--- config.mk ---
export PLATFORM = ihp-sg13g2
export DESIGN_NAME = mul_post_stage_flat
export DESIGN_NICKNAME = d
export VERILOG_FILES = /design/src/rtl/mul_post_stage_if.sv /design/src/rtl/mul_post_stage.sv /design/src/flat_wrapper.sv
export SDC_FILE = /design/constraint.sdc
export NUM_CORES = 1
export LEC_CHECK = 0
export ABC_CLOCK_PERIOD_IN_PS = 2500
export BUFFER_PORTS_ARGS = -buffer_cell sg13g2_buf_2
export CELL_PAD_IN_SITES_DETAIL_PLACEMENT = 0
export CELL_PAD_IN_SITES_GLOBAL_PLACEMENT = 2
export CORE_MARGIN = 20
export CORE_UTILIZATION = 30
export DETAILED_ROUTE_END_ITERATION = 8
export GPL_TIMING_DRIVEN = 0
export PLACE_DENSITY_LB_ADDON = 0.25
export SYNTH_ARGS = -nofsm -noshare
export SYNTH_HDL_FRONTEND = slang
export SYNTH_SLANG_ARGS = --single-unit
export TNS_END_PERCENT = 1
--- constraint.sdc ---
create_clock -name module_clk_i -period 2.5 [get_ports module_clk_i]
set_clock_uncertainty 0.15 [all_clocks]
set_input_delay 0.125 -clock module_clk_i [delete_from_list [all_inputs] [get_ports module_clk_i]]
set_output_delay 0.125 -clock module_clk_i [all_outputs]
set_load 0.005 [all_outputs]
--- src/rtl/mul_post_stage_if.sv ---
// Handshake and data bundle between the lane multiplier, the post stage and writeback.
// slave is the post-stage view; master is the driver/consumer view.
interface mul_post_stage_if #(
    parameter int DATA_WIDTH = 32
);
    logic                      valid_i;
    logic                      ready_o;
    logic [2*DATA_WIDTH-1:0]   product_i;
    logic [2:0]                op_i;
    logic [DATA_WIDTH-1:0]     acc_i;
    logic                      mul_en_o;
    logic                      valid_o;
    logic                      ready_i;
    logic [DATA_WIDTH-1:0]     result_o;
    logic                      vxsat_o;

    modport slave (
        input  valid_i, product_i, op_i, acc_i, ready_i,
        output ready_o, mul_en_o, valid_o, result_o, vxsat_o
    );

    modport master (
        output valid_i, product_i, op_i, acc_i, ready_i,
        input  ready_o, mul_en_o, valid_o, result_o, vxsat_o
    );
endinterface

--- src/rtl/mul_post_stage.sv ---
// Two-stage post-processing of the lane multiplier product: LO/HI select, MACC/NMSAC, SMUL round+saturate.
// Two cycles accept-to-valid, one item per cycle; ready_o drops only when both stages are full and stalled.
module mul_post_stage #(
    parameter int DATA_WIDTH = 32
) (
    input  logic              module_clk_i,
    input  logic              module_rst_i,
    mul_post_stage_if.slave   bus
);
    localparam int W = DATA_WIDTH;

    localparam logic [2:0] OP_LO    = 3'b000;
    localparam logic [2:0] OP_HI    = 3'b001;
    localparam logic [2:0] OP_MACC  = 3'b010;
    localparam logic [2:0] OP_NMSAC = 3'b011;
    localparam logic [2:0] OP_SMUL  = 3'b100;

    logic             s1_valid;
    logic [2*W-1:0]   s1_product;
    logic [2:0]       s1_op;
    logic [W-1:0]     s1_acc;

    logic             valid_q;
    logic [W-1:0]     result_q;
    logic             vxsat_q;

    logic             s2_free;
    logic             ready;
    logic             accept;

    logic [W-1:0]     lo;
    logic [W-1:0]     hi;
    logic [W-1:0]     smul_rnd;
    logic             smul_sat;
    logic [W-1:0]     nxt_result;
    logic             nxt_vxsat;

    assign s2_free = !valid_q || bus.ready_i;
    assign ready   = !module_rst_i && (!s1_valid || s2_free);
    assign accept  = bus.valid_i && ready;

    assign bus.ready_o  = ready;
    assign bus.mul_en_o = accept;
    assign bus.valid_o  = valid_q;
    assign bus.result_o = result_q;
    assign bus.vxsat_o  = vxsat_q;

    assign lo = s1_product[W-1:0];
    assign hi = s1_product[2*W-1:W];

    // Q(W-1) fractional product: drop the duplicated sign bit and round half up on bit W-2.
    assign smul_rnd = s1_product[2*W-2:W-1] + {{(W-1){1'b0}}, s1_product[W-2]};
    assign smul_sat = (s1_product[2*W-1:2*W-2] == 2'b01);

    always_comb begin
        nxt_result = '0;
        nxt_vxsat  = 1'b0;
        case (s1_op)
            OP_LO:    nxt_result = lo;
            OP_HI:    nxt_result = hi;
            OP_MACC:  nxt_result = s1_acc + lo;
            OP_NMSAC: nxt_result = s1_acc - lo;
            OP_SMUL: begin
                if (smul_sat) begin
                    nxt_result = {1'b0, {(W-1){1'b1}}};
                    nxt_vxsat  = 1'b1;
                end else begin
                    nxt_result = smul_rnd;
                end
            end
            default: begin
                nxt_result = '0;
                nxt_vxsat  = 1'b0;
            end
        endcase
    end

    always_ff @(posedge module_clk_i or posedge module_rst_i) begin
        if (module_rst_i) begin
            s1_valid   <= 1'b0;
            s1_product <= '0;
            s1_op      <= '0;
            s1_acc     <= '0;
        end else if (accept) begin
            s1_valid   <= 1'b1;
            s1_product <= bus.product_i;
            s1_op      <= bus.op_i;
            s1_acc     <= bus.acc_i;
        end else if (s2_free) begin
            s1_valid   <= 1'b0;
        end
    end

    // Result registers only change when a real item moves in, so they never show stale S1 data.
    always_ff @(posedge module_clk_i or posedge module_rst_i) begin
        if (module_rst_i) begin
            valid_q  <= 1'b0;
            result_q <= '0;
            vxsat_q  <= 1'b0;
        end else if (s2_free) begin
            valid_q <= s1_valid;
            if (s1_valid) begin
                result_q <= nxt_result;
                vxsat_q  <= nxt_vxsat;
            end
        end
    end
endmodule

--- src/flat_wrapper.sv ---
// flat-port wrapper written by rule: the top's interface ports become plain ports
module mul_post_stage_flat 
#(
    parameter int DATA_WIDTH = 32
)
  (module_clk_i, module_rst_i, bus_valid_i, bus_product_i, bus_op_i, bus_acc_i, bus_ready_i, bus_ready_o, bus_mul_en_o, bus_valid_o, bus_result_o, bus_vxsat_o);
  mul_post_stage_if #(.DATA_WIDTH(DATA_WIDTH)) bus_i ();
  input  logic module_clk_i;
  input  logic module_rst_i;
  input wire logic [$bits(bus_i.valid_i)-1:0] bus_valid_i;
  input wire logic [$bits(bus_i.product_i)-1:0] bus_product_i;
  input wire logic [$bits(bus_i.op_i)-1:0] bus_op_i;
  input wire logic [$bits(bus_i.acc_i)-1:0] bus_acc_i;
  input wire logic [$bits(bus_i.ready_i)-1:0] bus_ready_i;
  output wire logic [$bits(bus_i.ready_o)-1:0] bus_ready_o;
  output wire logic [$bits(bus_i.mul_en_o)-1:0] bus_mul_en_o;
  output wire logic [$bits(bus_i.valid_o)-1:0] bus_valid_o;
  output wire logic [$bits(bus_i.result_o)-1:0] bus_result_o;
  output wire logic [$bits(bus_i.vxsat_o)-1:0] bus_vxsat_o;
  assign bus_i.valid_i = bus_valid_i;
  assign bus_i.product_i = bus_product_i;
  assign bus_i.op_i = bus_op_i;
  assign bus_i.acc_i = bus_acc_i;
  assign bus_i.ready_i = bus_ready_i;
  assign bus_ready_o = bus_i.ready_o;
  assign bus_mul_en_o = bus_i.mul_en_o;
  assign bus_valid_o = bus_i.valid_o;
  assign bus_result_o = bus_i.result_o;
  assign bus_vxsat_o = bus_i.vxsat_o;
  mul_post_stage #(.DATA_WIDTH(DATA_WIDTH)) u_core (.module_clk_i(module_clk_i), .module_rst_i(module_rst_i), .bus(bus_i));
endmodule
==> results of run 1 <==
-- stage by stage --
stage,TNS (ps),instances,cell area (µm²)
2_1_floorplan,-1370,1147,17300
3_3_place_gp,-10560,1285,18500
3_5_place_dp,-24370,1365,19100
4_1_cts,-8130,1621,23600
5_1_grt,-15270,1642,23800
6_report,-11030,1642,23800
-- state kept, by name, indices dropped and copies added, names as in the netlist --
register and flops:
u_core.s1_valid 1, u_core.s1_op 3, u_core.bus.result_o 32, u_core.bus.valid_o 1, u_core.s1_acc 32, u_core.s1_product 64
u_core.bus.vxsat_o 1
-- where the power goes --
part           switching (mW)  internal (mW)
clock network           0.883           1.90
logic                    1.53           1.42
registers               0.228           3.47
-- how the worst min path moves through the flow --
stage,slack (ps),startpoint,cells after the start,endpoint
6_report,80,bus_valid_i,5,u_core.s1_product[61]
5_1_grt,100,bus_valid_i,5,u_core.s1_product[61]
4_1_cts,70,bus_valid_i,5,u_core.s1_product[61]
3_5_place_dp,130,u_core.bus.result_o[17],2,u_core.bus.result_o[17]
3_3_place_gp,130,u_core.bus.result_o[15],2,u_core.bus.result_o[15]
2_1_floorplan,70,bus_acc_i[11],2,u_core.s1_acc[11]
-- layout by cell type, fill, tap and decap left out, types with 3 or more instances in the layout --
| master | instances |
|---|---|
| mux2_1 | 72 |
| nand2b_1 | 19 |
| nor2_2 | 5 |
| or3_1 | 9 |
| nand4_1 | 18 |
| nand2_2 | 3 |
| xor2_1 | 31 |
| a21oi_2 | 13 |
| o21ai_1 | 117 |
| nand2_1 | 83 |
| nor2_1 | 67 |
| buf_16 | 26 |
| nor2b_1 | 10 |
| and2_1 | 21 |
| buf_2 | 175 |
| dfrbpq_1 | 132 |
| and3_1 | 11 |
| a221oi_1 | 44 |
| buf_4 | 12 |
| inv_1 | 78 |
| nor4_2 | 8 |
| dlygate4sd3_1 | 100 |
| a21oi_1 | 77 |
| nor3_2 | 9 |
| buf_1 | 230 |
| nand3_1 | 36 |
| or4_1 | 6 |
| a21o_1 | 14 |
| and4_1 | 7 |
| or2_1 | 13 |
| nand3b_1 | 5 |
| nor4_1 | 5 |
| buf_8 | 53 |
| nor3_1 | 22 |
| a22oi_1 | 19 |
| xnor2_1 | 80 |
-- kinds of logic after synthesis --
group	after synthesis
simple gates	363
compound gates	286
buf+inv	181
flops	134
xor+xnor	111
mux	72
-- cell type report --
class                   count  area share [%]
repair buffers            443            20.0
multi-input cells         832            39.2
inverters                  74            1.70
plain buffers             104            5.14
clock inverters             6           0.137
flip-flops and latches    134            27.5
clock buffers              49            6.31
-- repair_timing --
| item | CTS | global route |
|---|---|---|
| pin swaps | 71 | 33 |
| hold endpoints to repair | 101 | 0 |
| setup endpoints to repair | 27 | 31 |
| hold buffers | 100 | 0 |
| resized for setup | 83 | 25 |
| setup buffers | 104 | 25 |
-- per-layer routing --
layer,track usage (%),part of all wire (%),vias up
Metal1,-,-,5079
Metal2,21.2,50,4750
Metal3,15.6,47,254
Metal4,0.473,3.5,2
Metal5,0,0.056,-
-- tightest hold or removal path, cell delays in order --
cell     delay (ps)
buf_2            50
nand2_1          40
buf_1            90
buf_1           130
mux2_1          110
==> impl_metrics.ini, run 1 <==
[pwr]
p_per_area_nw_per_um2 = 396
peakVddDrop_mv = 6.16
fin_total_pwr_mw = 9.44
leakagePower_nw = 2180

[synthesis]
synth_top_flop_cell = dfrbpq_1
synth.top_cell.area_share_pct = 38.0
synth_warnings = 1
synthTopCellsByCount = dfrbpq_1 (134), o21ai_1 (117), a21oi_1 (90)
synth_comb_area_leader = simple AND/OR/NAND/NOR gates
ys_ff_latch = 134
synth_cell_types = 37
synth_compound_area_share_pct = 16.9
synthTopCellsByArea = dfrbpq_1 (38%), mux2_1 (7.6%), xnor2_1 (6.7%)
yosys-mux-area-fraction_pct = 7.57
synth_area_um2 = 17300
syn_inst = 1147
seq_area_frac_synth_pct = 38.0
avgSynthCellArea_um2 = 15.1
synth_xor_xnor_area_share_pct = 9.33
synth_top_area_cell = dfrbpq_1
yosys.area_share.simple_pct = 19.3
syn_nets = 1250
yosysMostFrequentCell = dfrbpq_1

[floorplan]
die_area_um2 = 78300
std_cell_rows = 62
core_um2 = 56100
die_w_um = 280
start_util_pct = 30.8
tap_cells = 0
die_h_um = 280
pin_count = 139

[final_layout]
multi_input_area_um2 = 9350
regArea_um2 = 6570
syn2layout_area_growth_pct = 38.1
fin_nets = 1741
drive_gt1_share_pct = 19.2
final_util_pct = 42.5
diodes = 0
final.fill_count = 3540

[sta]
fin_crit_sh_pct = 130
timing.hold.ws_ps = 81.6
finalHoldViolations = 0
drv_slew = 0
fin_ws_ps = -756
fmax_ghz = 0.307
slew_headroom_pct = 84.0
tightest_slew_ps = 401
drv_fanout = 1
min_period_ps = 3260
setup_viol = 23
rsz0062_at_grt = yes

[run]
maxCapViolCount = 0

[critical_path]
crit_path_end_kind = flip-flop
crit_path_max_fanout = 6
timing.rr.start = u_core.s1_product[6]
critPathBufInv = 7
crit_path_top_delay_cell = and4_2
crit_arrival_ps = 3340
r2r-end = u_core.bus.result_o[30]
r2r_slack_ps = -760
cp.required_ps = 2590
path_cells = buf_8 > buf_16 > nor4_2 > and4_1 > buf_8 > buf_8 > nand4_1 > buf_1 > a21oi_2 > o21ai_1 > a221oi_1 > and2_1 > and4_2 > nor2_2 > a221oi_1 > buf_2 > nand4_1 > nand4_1 > buf_1 > nand3_1 > a21oi_2 > a22oi_1
cpLargestDelayFamily = simple AND/OR/NAND/NOR gates
critPathMaxStageDelay_ps = 250
setup.worst_path.start = u_core.s1_product[6]
ff2ff_path_depth = 22
worstSetupPathType = flip-flop to flip-flop
cp_num_cells = 22
crit_end = u_core.bus.result_o[30]
cp-start-kind = flip-flop

[global_route]
grt-ovfl-total = 0
antenna_found_initial = 0
grt_max_degree = 17
grt_pass1_vias = 10300
grt_usage_pct = 9.18
grt_pass1_wl_mm = 79.3

[placed_design]
gp_congestion = 0.508
port_buffers = 138
hpwl_mm = 41.7
pre_cts_slack_ps = -1670

[drt]
route.metal4.wl_mm = 1.95
ant_nets = 0
metal2Wirelength_mm = 27.4
drtIter0Drc = 402
drc = 0
drt_wl_total_mm = 55.0
avgViaCountPerCell = 6.14
vias = 10100
wire_per_inst_um = 33.5
drt_pass1_iterations = 4
route.metal3.wl_mm = 25.7

[clock_network]
cts_inserted_buffers = 49
cts_tree = done
clockRootBuffer = buf_8
cts_max_level = 5
path_clk_slew_ps = 30
cts.path.max_buffers = 3
clkSinkCount = 134
clock_latency_ps = 390

[hold_path]
hold_class = primary input to flip-flop

[status]
status = complete, but fails checks
violations = max-fanout violations, negative setup slack
(Power assumes the default switching activity.)
==> inputs of run 2 (changes only) <==
--- a/config.mk
+++ b/config.mk
@@ -5,6 +5,7 @@
 export SDC_FILE = /design/constraint.sdc
 export NUM_CORES = 1
 export LEC_CHECK = 0
+export ABC_AREA = 1
 export ABC_CLOCK_PERIOD_IN_PS = 2500
 export BUFFER_PORTS_ARGS = -buffer_cell sg13g2_buf_2
 export CELL_PAD_IN_SITES_DETAIL_PLACEMENT = 0
==> run 2 against run 1 <==
  * The flow still finishes with violations (max-fanout violations, negative setup slack)
  * Sequential share of layout area increased by 4.2 points
  * Global-route usage decreased by 0.22 points
  * Via count decreased by 15%
  * Largest cell class unchanged
==> impl_metrics.ini, run 2 <==
[drt]
drtIter0Drc = 416
avgViaCountPerCell = 5.55
ant_nets = 0
drt_pass1_iterations = 5
drc = 0
wire_per_inst_um = 30.1
vias = 8553
drt_wl_total_mm = 46.4

[sta]
drv_slew = 0
tightest_slew_ps = 406
setup_viol = 25
min_period_ps = 3900
slew_headroom_pct = 83.8
fmax_ghz = 0.257
drv_fanout = 1
rsz0062_at_grt = yes
fin_ws_ps = -1400
fin_crit_sh_pct = 156
finalHoldViolations = 0

[final_layout]
fin_nets = 1639
mostFrequentLayoutCell = buf_1
top_register = u_core.s1_product
diodes = 0
stdcell_area_um2 = 20700
drive_gt1_share_pct = 18.1
largest_reg_flops = 64
syn2layout_area_growth_pct = 42.1
mostFrequentLayoutCells = buf_1 (226), nor2_1 (165), buf_2 (157)
fin_cells = 1540

[synthesis]
synth_area_um2 = 14600
synth_top_flop_cell = dfrbpq_1
synth_xor_xnor_area_share_pct = 4.58
yosys-mux-area-fraction_pct = 2.74
synthTopCellsByCount = nor2_1 (170), inv_1 (144), dfrbpq_1 (134)
syn_inst = 1039
synth.top_cell.area_share_pct = 45.0
seq_area_frac_synth_pct = 45.0
ys_ff_latch = 134
yosys.area_share.simple_pct = 25.4
yosysMostFrequentCell = nor2_1
synth_warnings = 1
avgSynthCellArea_um2 = 14.0
synth_top_area_cell = dfrbpq_1
synthTopCellsByArea = dfrbpq_1 (45%), nor2_1 (8.5%), a21oi_1 (7.0%)
synth_cell_types = 35
synth_comb_area_leader = simple AND/OR/NAND/NOR gates
syn_nets = 1142
synth_compound_area_share_pct = 13.8

[placed_design]
pre_cts_slack_ps = -1720
place_inst = 1240
place_area_um2 = 16300
hpwl_mm = 35.1
gp_congestion = 0.513
port_buffers = 138

[pwr]
leakagePower_nw = 1800
peakVddDrop_mv = 9.05
p_per_area_nw_per_um2 = 408
fin_total_pwr_mw = 8.45

[run]
maxCapViolCount = 0

[critical_path]
crit_top_cell = buf_1
critPathMaxStageDelay_ps = 210
crit_path_end_kind = flip-flop
crit_arrival_ps = 3990
cp.required_ps = 2590
crit_path_max_fanout = 8
cp-start-kind = flip-flop
worstSetupPathType = flip-flop to flip-flop
crit_path_top_delay_cell = dfrbpq_2

[floorplan]
start_util_pct = 30.7
std_cell_rows = 57
die_w_um = 261
pin_count = 139
die_h_um = 261
tap_cells = 0
core_um2 = 47500
die_area_um2 = 67900

[status]
violations = max-fanout violations, negative setup slack
status = complete, but fails checks

[clock_network]
cts_max_level = 5
clockRootBuffer = buf_8
clkSinkCount = 134
cts_tree = done
path_clk_slew_ps = 30
cts_inserted_buffers = 49
clock_latency_ps = 370
cts.path.max_buffers = 3

[global_route]
antenna_found_initial = 0
grt_usage_pct = 8.96
grt-ovfl-total = 0
grt_pass1_wl_mm = 67.2
grt_max_degree = 17
grt_pass1_vias = 8918

[hold_path]
hold_class = primary input to asynchronous set/reset pin
run 2: worst max-delay path: cells and delay by family (launching register included):
| family | cells | cell delay, ps |
|---|---|---|
| flops | 1 | 210 |
| xor+xnor | 1 | 120 |
| simple gates | 9 | 670 |
| buf+inv | 33 | 2240 |
| compound gates | 4 | 340 |
run 2: through the flow:
step                      TNS [ps]  hold WS [ps]  utilization, %
after detailed placement    -24770           139            34.4
final                       -23280          83.1            43.7
after floorplan            -114860          89.1               -
after global placement     -437550           134            33.4
after CTS                   -20840          83.5            43.3
after global routing        -30150           105            43.7
run 2: power by group:
group	switching, mW	internal (mW)
Combinational	1.11	1.06
Clock	0.840	1.90
Sequential	0.166	3.37
run 2: path summary, 6_finish.rpt:
kind | cells past startpoint | end | from | slack, ps
min in group module_clk_i | 6 | u_core.s1_acc[0] | bus_valid_i | 120
worst max register to register | 47 | u_core.bus.result_o[8] | u_core.s1_op[2] | -1400
max in group asynchronous | 6 | u_core.s1_product[36] | module_rst_i | 1260
worst min register to register | 2 | u_core.bus.result_o[28] | u_core.bus.result_o[28] | 140
worst min-delay path | 3 | u_core.s1_product[14] | module_rst_i | 80
worst max-delay path | 47 | u_core.bus.result_o[8] | u_core.s1_op[2] | -1400
run 2: per-layer routing:
metal	GRT usage [%]	wire length, µm
Metal5	0	0
Metal3	14.7	20800
Metal2	21.8	24500
Metal4	0.139	1070
run 2: area by class of cell:
cell class                 count  area (µm²)
fill                        2995       26700
inverter                     149         844
buffer                        45         396
clock inverter                 6        32.7
multi-input combinational    711        6890
sequential                   134        6570
timing repair buffer         446        4490
clock buffer                  49        1500
run 2: repair_timing:
item / 4_1_cts / 5_1_grt
hold buffers: 100 / 0
setup endpoints to repair: 21 / 26
setup buffers: 135 / 20
gates resized for setup: 23 / 26
endpoints found under the hold margin: 101 / 0
pin swaps: 10 / 18
run 2: cell families after synthesis:
family,count (synthesis)
flip-flops,134
AO/OA/AOI/OAI,207
multiplexers,22
XOR/XNOR,46
AND/OR/NAND/NOR,436
buffers and inverters,194
==> inputs of run 3 (changes only) <==
--- a/config.mk
+++ b/config.mk
@@ -6,7 +6,7 @@
 export NUM_CORES = 1
 export LEC_CHECK = 0
 export ABC_AREA = 1
-export ABC_CLOCK_PERIOD_IN_PS = 2500
+export ABC_CLOCK_PERIOD_IN_PS = 3100
 export BUFFER_PORTS_ARGS = -buffer_cell sg13g2_buf_2
 export CELL_PAD_IN_SITES_DETAIL_PLACEMENT = 0
 export CELL_PAD_IN_SITES_GLOBAL_PLACEMENT = 2
==> constraint.sdc (replaced) <==
create_clock -name module_clk_i -period 3.1 [get_ports module_clk_i]
set_clock_uncertainty 0.15 [all_clocks]
set_input_delay 0.155 -clock module_clk_i [delete_from_list [all_inputs] [get_ports module_clk_i]]
set_output_delay 0.155 -clock module_clk_i [all_outputs]
set_load 0.005 [all_outputs]
==> run 3 against run 2 <==
  * The run still ends with max-fanout violations, negative setup slack unresolved
  * Via count decreased by 5.7%
  * Count of clock-buffer cells in the layout unchanged
  * Clock power decreased by 20%
  * Critical endpoint is now u_core.bus.result_o[31]
  * Largest cell class unchanged
  * Largest power group unchanged
  * Highest routed layer is now Metal5
==> impl_metrics.ini, run 3 (same netlist as run 2, synthesis figures left out) <==
[critical_path]
critPathMaxStageDelay_ps = 210
crit_path_top_delay_cell = dfrbpq_2
crit_path_max_fanout = 8
crit_path_end_kind = flip-flop
cpLargestDelayFamily = simple AND/OR/NAND/NOR gates
crit_arrival_ps = 3900
ff2ff_path_depth = 41
crit_top_cell = nand2_2
cp-start-kind = flip-flop
cp_num_cells = 41
critPathBufInv = 4
worstSetupPathType = flip-flop to flip-flop
cp.required_ps = 3200

[final_layout]
mostFrequentLayoutCell = nor2_1
mostFrequentLayoutCells = nor2_1 (162), inv_1 (149), buf_2 (141)
drive_gt1_share_pct = 18.2
largest_reg_flops = 64
top_register = u_core.s1_product
fin_nets = 1531
diodes = 0
fin_cells = 1432
syn2layout_area_growth_pct = 35.8

[drt]
drc = 0
ant_nets = 0
avgViaCountPerCell = 5.63
vias = 8067
wire_per_inst_um = 30.9
drtIter0Drc = 276
drt_wl_total_mm = 44.2
drt_pass1_iterations = 4

[hold_path]
hold_class = primary input to flip-flop
min_path_cells = 6

[run]
maxCapViolCount = 0

[status]
violations = max-fanout violations, negative setup slack
status = complete, but fails checks

[pwr]
p_sw_share_pct = 24.2
peakVddDrop_mv = 5.53
leakagePower_nw = 1840
p_comb_share_pct = 21.9
p_switching_mw = 1.57
intPower_mw = 4.90
p_clk_share_pct = 34.0
p_per_area_nw_per_um2 = 326
p_seq_share_pct = 44.1

[floorplan]
std_cell_rows = 57
tap_cells = 0
die_h_um = 261
start_util_pct = 30.7
die_w_um = 261
pin_count = 139
core_um2 = 47500
die_area_um2 = 67900

[global_route]
grt_max_degree = 17
antenna_found_initial = 0
grt_pass1_wl_mm = 63.2
grt_usage_pct = 8.46
grt-ovfl-total = 0
grt_pass1_vias = 8411

[sta]
slew_headroom_pct = 83.1
finalHoldViolations = 0
fin_crit_sh_pct = 123
timing.hold.ws_ps = 140
fin_ws_ps = -699
tightest_slew_ps = 424
fmax_ghz = 0.263
setup_viol = 12
rsz0062_at_grt = yes
min_period_ps = 3800
drv_fanout = 1
drv_slew = 0

[placed_design]
gp_congestion = 0.511
pre_cts_slack_ps = -1120
hpwl_mm = 35.0
place_inst = 1239
port_buffers = 138

[clock_network]
clock_latency_ps = 380
clkSinkCount = 134
cts_tree = done
cts_inserted_buffers = 49
cts.path.max_buffers = 3
path_clk_slew_ps = 20
clockRootBuffer = buf_8
cts_max_level = 5
-- run 3: area by class of cell --
class | count | area, µm²
Clock inverter | 6 | 32.7
Timing Repair Buffer | 339 | 3640
Multi-Input combinational cell | 711 | 6870
Inverter | 149 | 836
Sequential cell | 134 | 6570
Fill cell | 3061 | 27700
Clock buffer | 49 | 1500
Buffer | 44 | 350
-- run 3: worst paths after layout --
kind                                   startpoint                      end  slack (ps)
hold / removal                        bus_valid_i         u_core.s1_acc[0]         140
min in group asynchronous            module_rst_i    u_core.s1_product[42]         150
setup reg to reg                  u_core.s1_op[2]  u_core.bus.result_o[31]        -700
setup / recovery                  u_core.s1_op[2]  u_core.bus.result_o[31]        -700
max in group asynchronous            module_rst_i  u_core.bus.result_o[29]        1980
hold reg to reg            u_core.bus.result_o[1]   u_core.bus.result_o[1]         140
-- run 3: layer usage --
layer   track usage (%)  wire, µm
Metal2             20.2     23400
Metal3             14.2     20100
Metal4            0.114       724
Metal5                0         8
-- run 3: through the flow --
step | instance area (µm²) | power (mW) | utilization, % | setup TNS (ps)
2_1_floorplan | 14600 | 3.68 | - | -13470
3_5_place_dp | 16300 | 4.15 | 34.3 | -9710
5_1_grt | 19800 | 6.77 | 41.7 | -7600
3_3_place_gp | 15800 | 4.13 | 33.4 | -280080
4_1_cts | 19600 | 6.47 | 41.3 | -4670
6_report | 19800 | 6.46 | 41.7 | -4600
-- run 3: timing repair --
item / CTS / global route
hold endpoints to repair: 101 / 0
pin swaps: 6 / 14
hold buffers: 100 / 0
setup buffers: 13 / 26
endpoints found under the setup margin: 15 / 16
resized for setup: 11 / 18
-- run 3: power groups by stage --
stage	clock, mW	sequential [mW]	combinational (mW)
2_1_floorplan	0	2.86	0.827
3_3_place_gp	0	2.89	1.24
3_5_place_dp	0	2.87	1.29
4_1_cts	2.22	2.86	1.40
5_1_grt	2.31	2.88	1.57
6_report	2.20	2.85	1.41
-- run 3: worst register-to-register path, delay by kind of cell, from the launching register on --
family                    cells  stage delay [ps]
AOI/OAI and AO/OA             1              100
buffers and inverters         4              290
DFF                           1              210
xor gates and xnor gates      1              110
and+or+nand+nor              35             2810
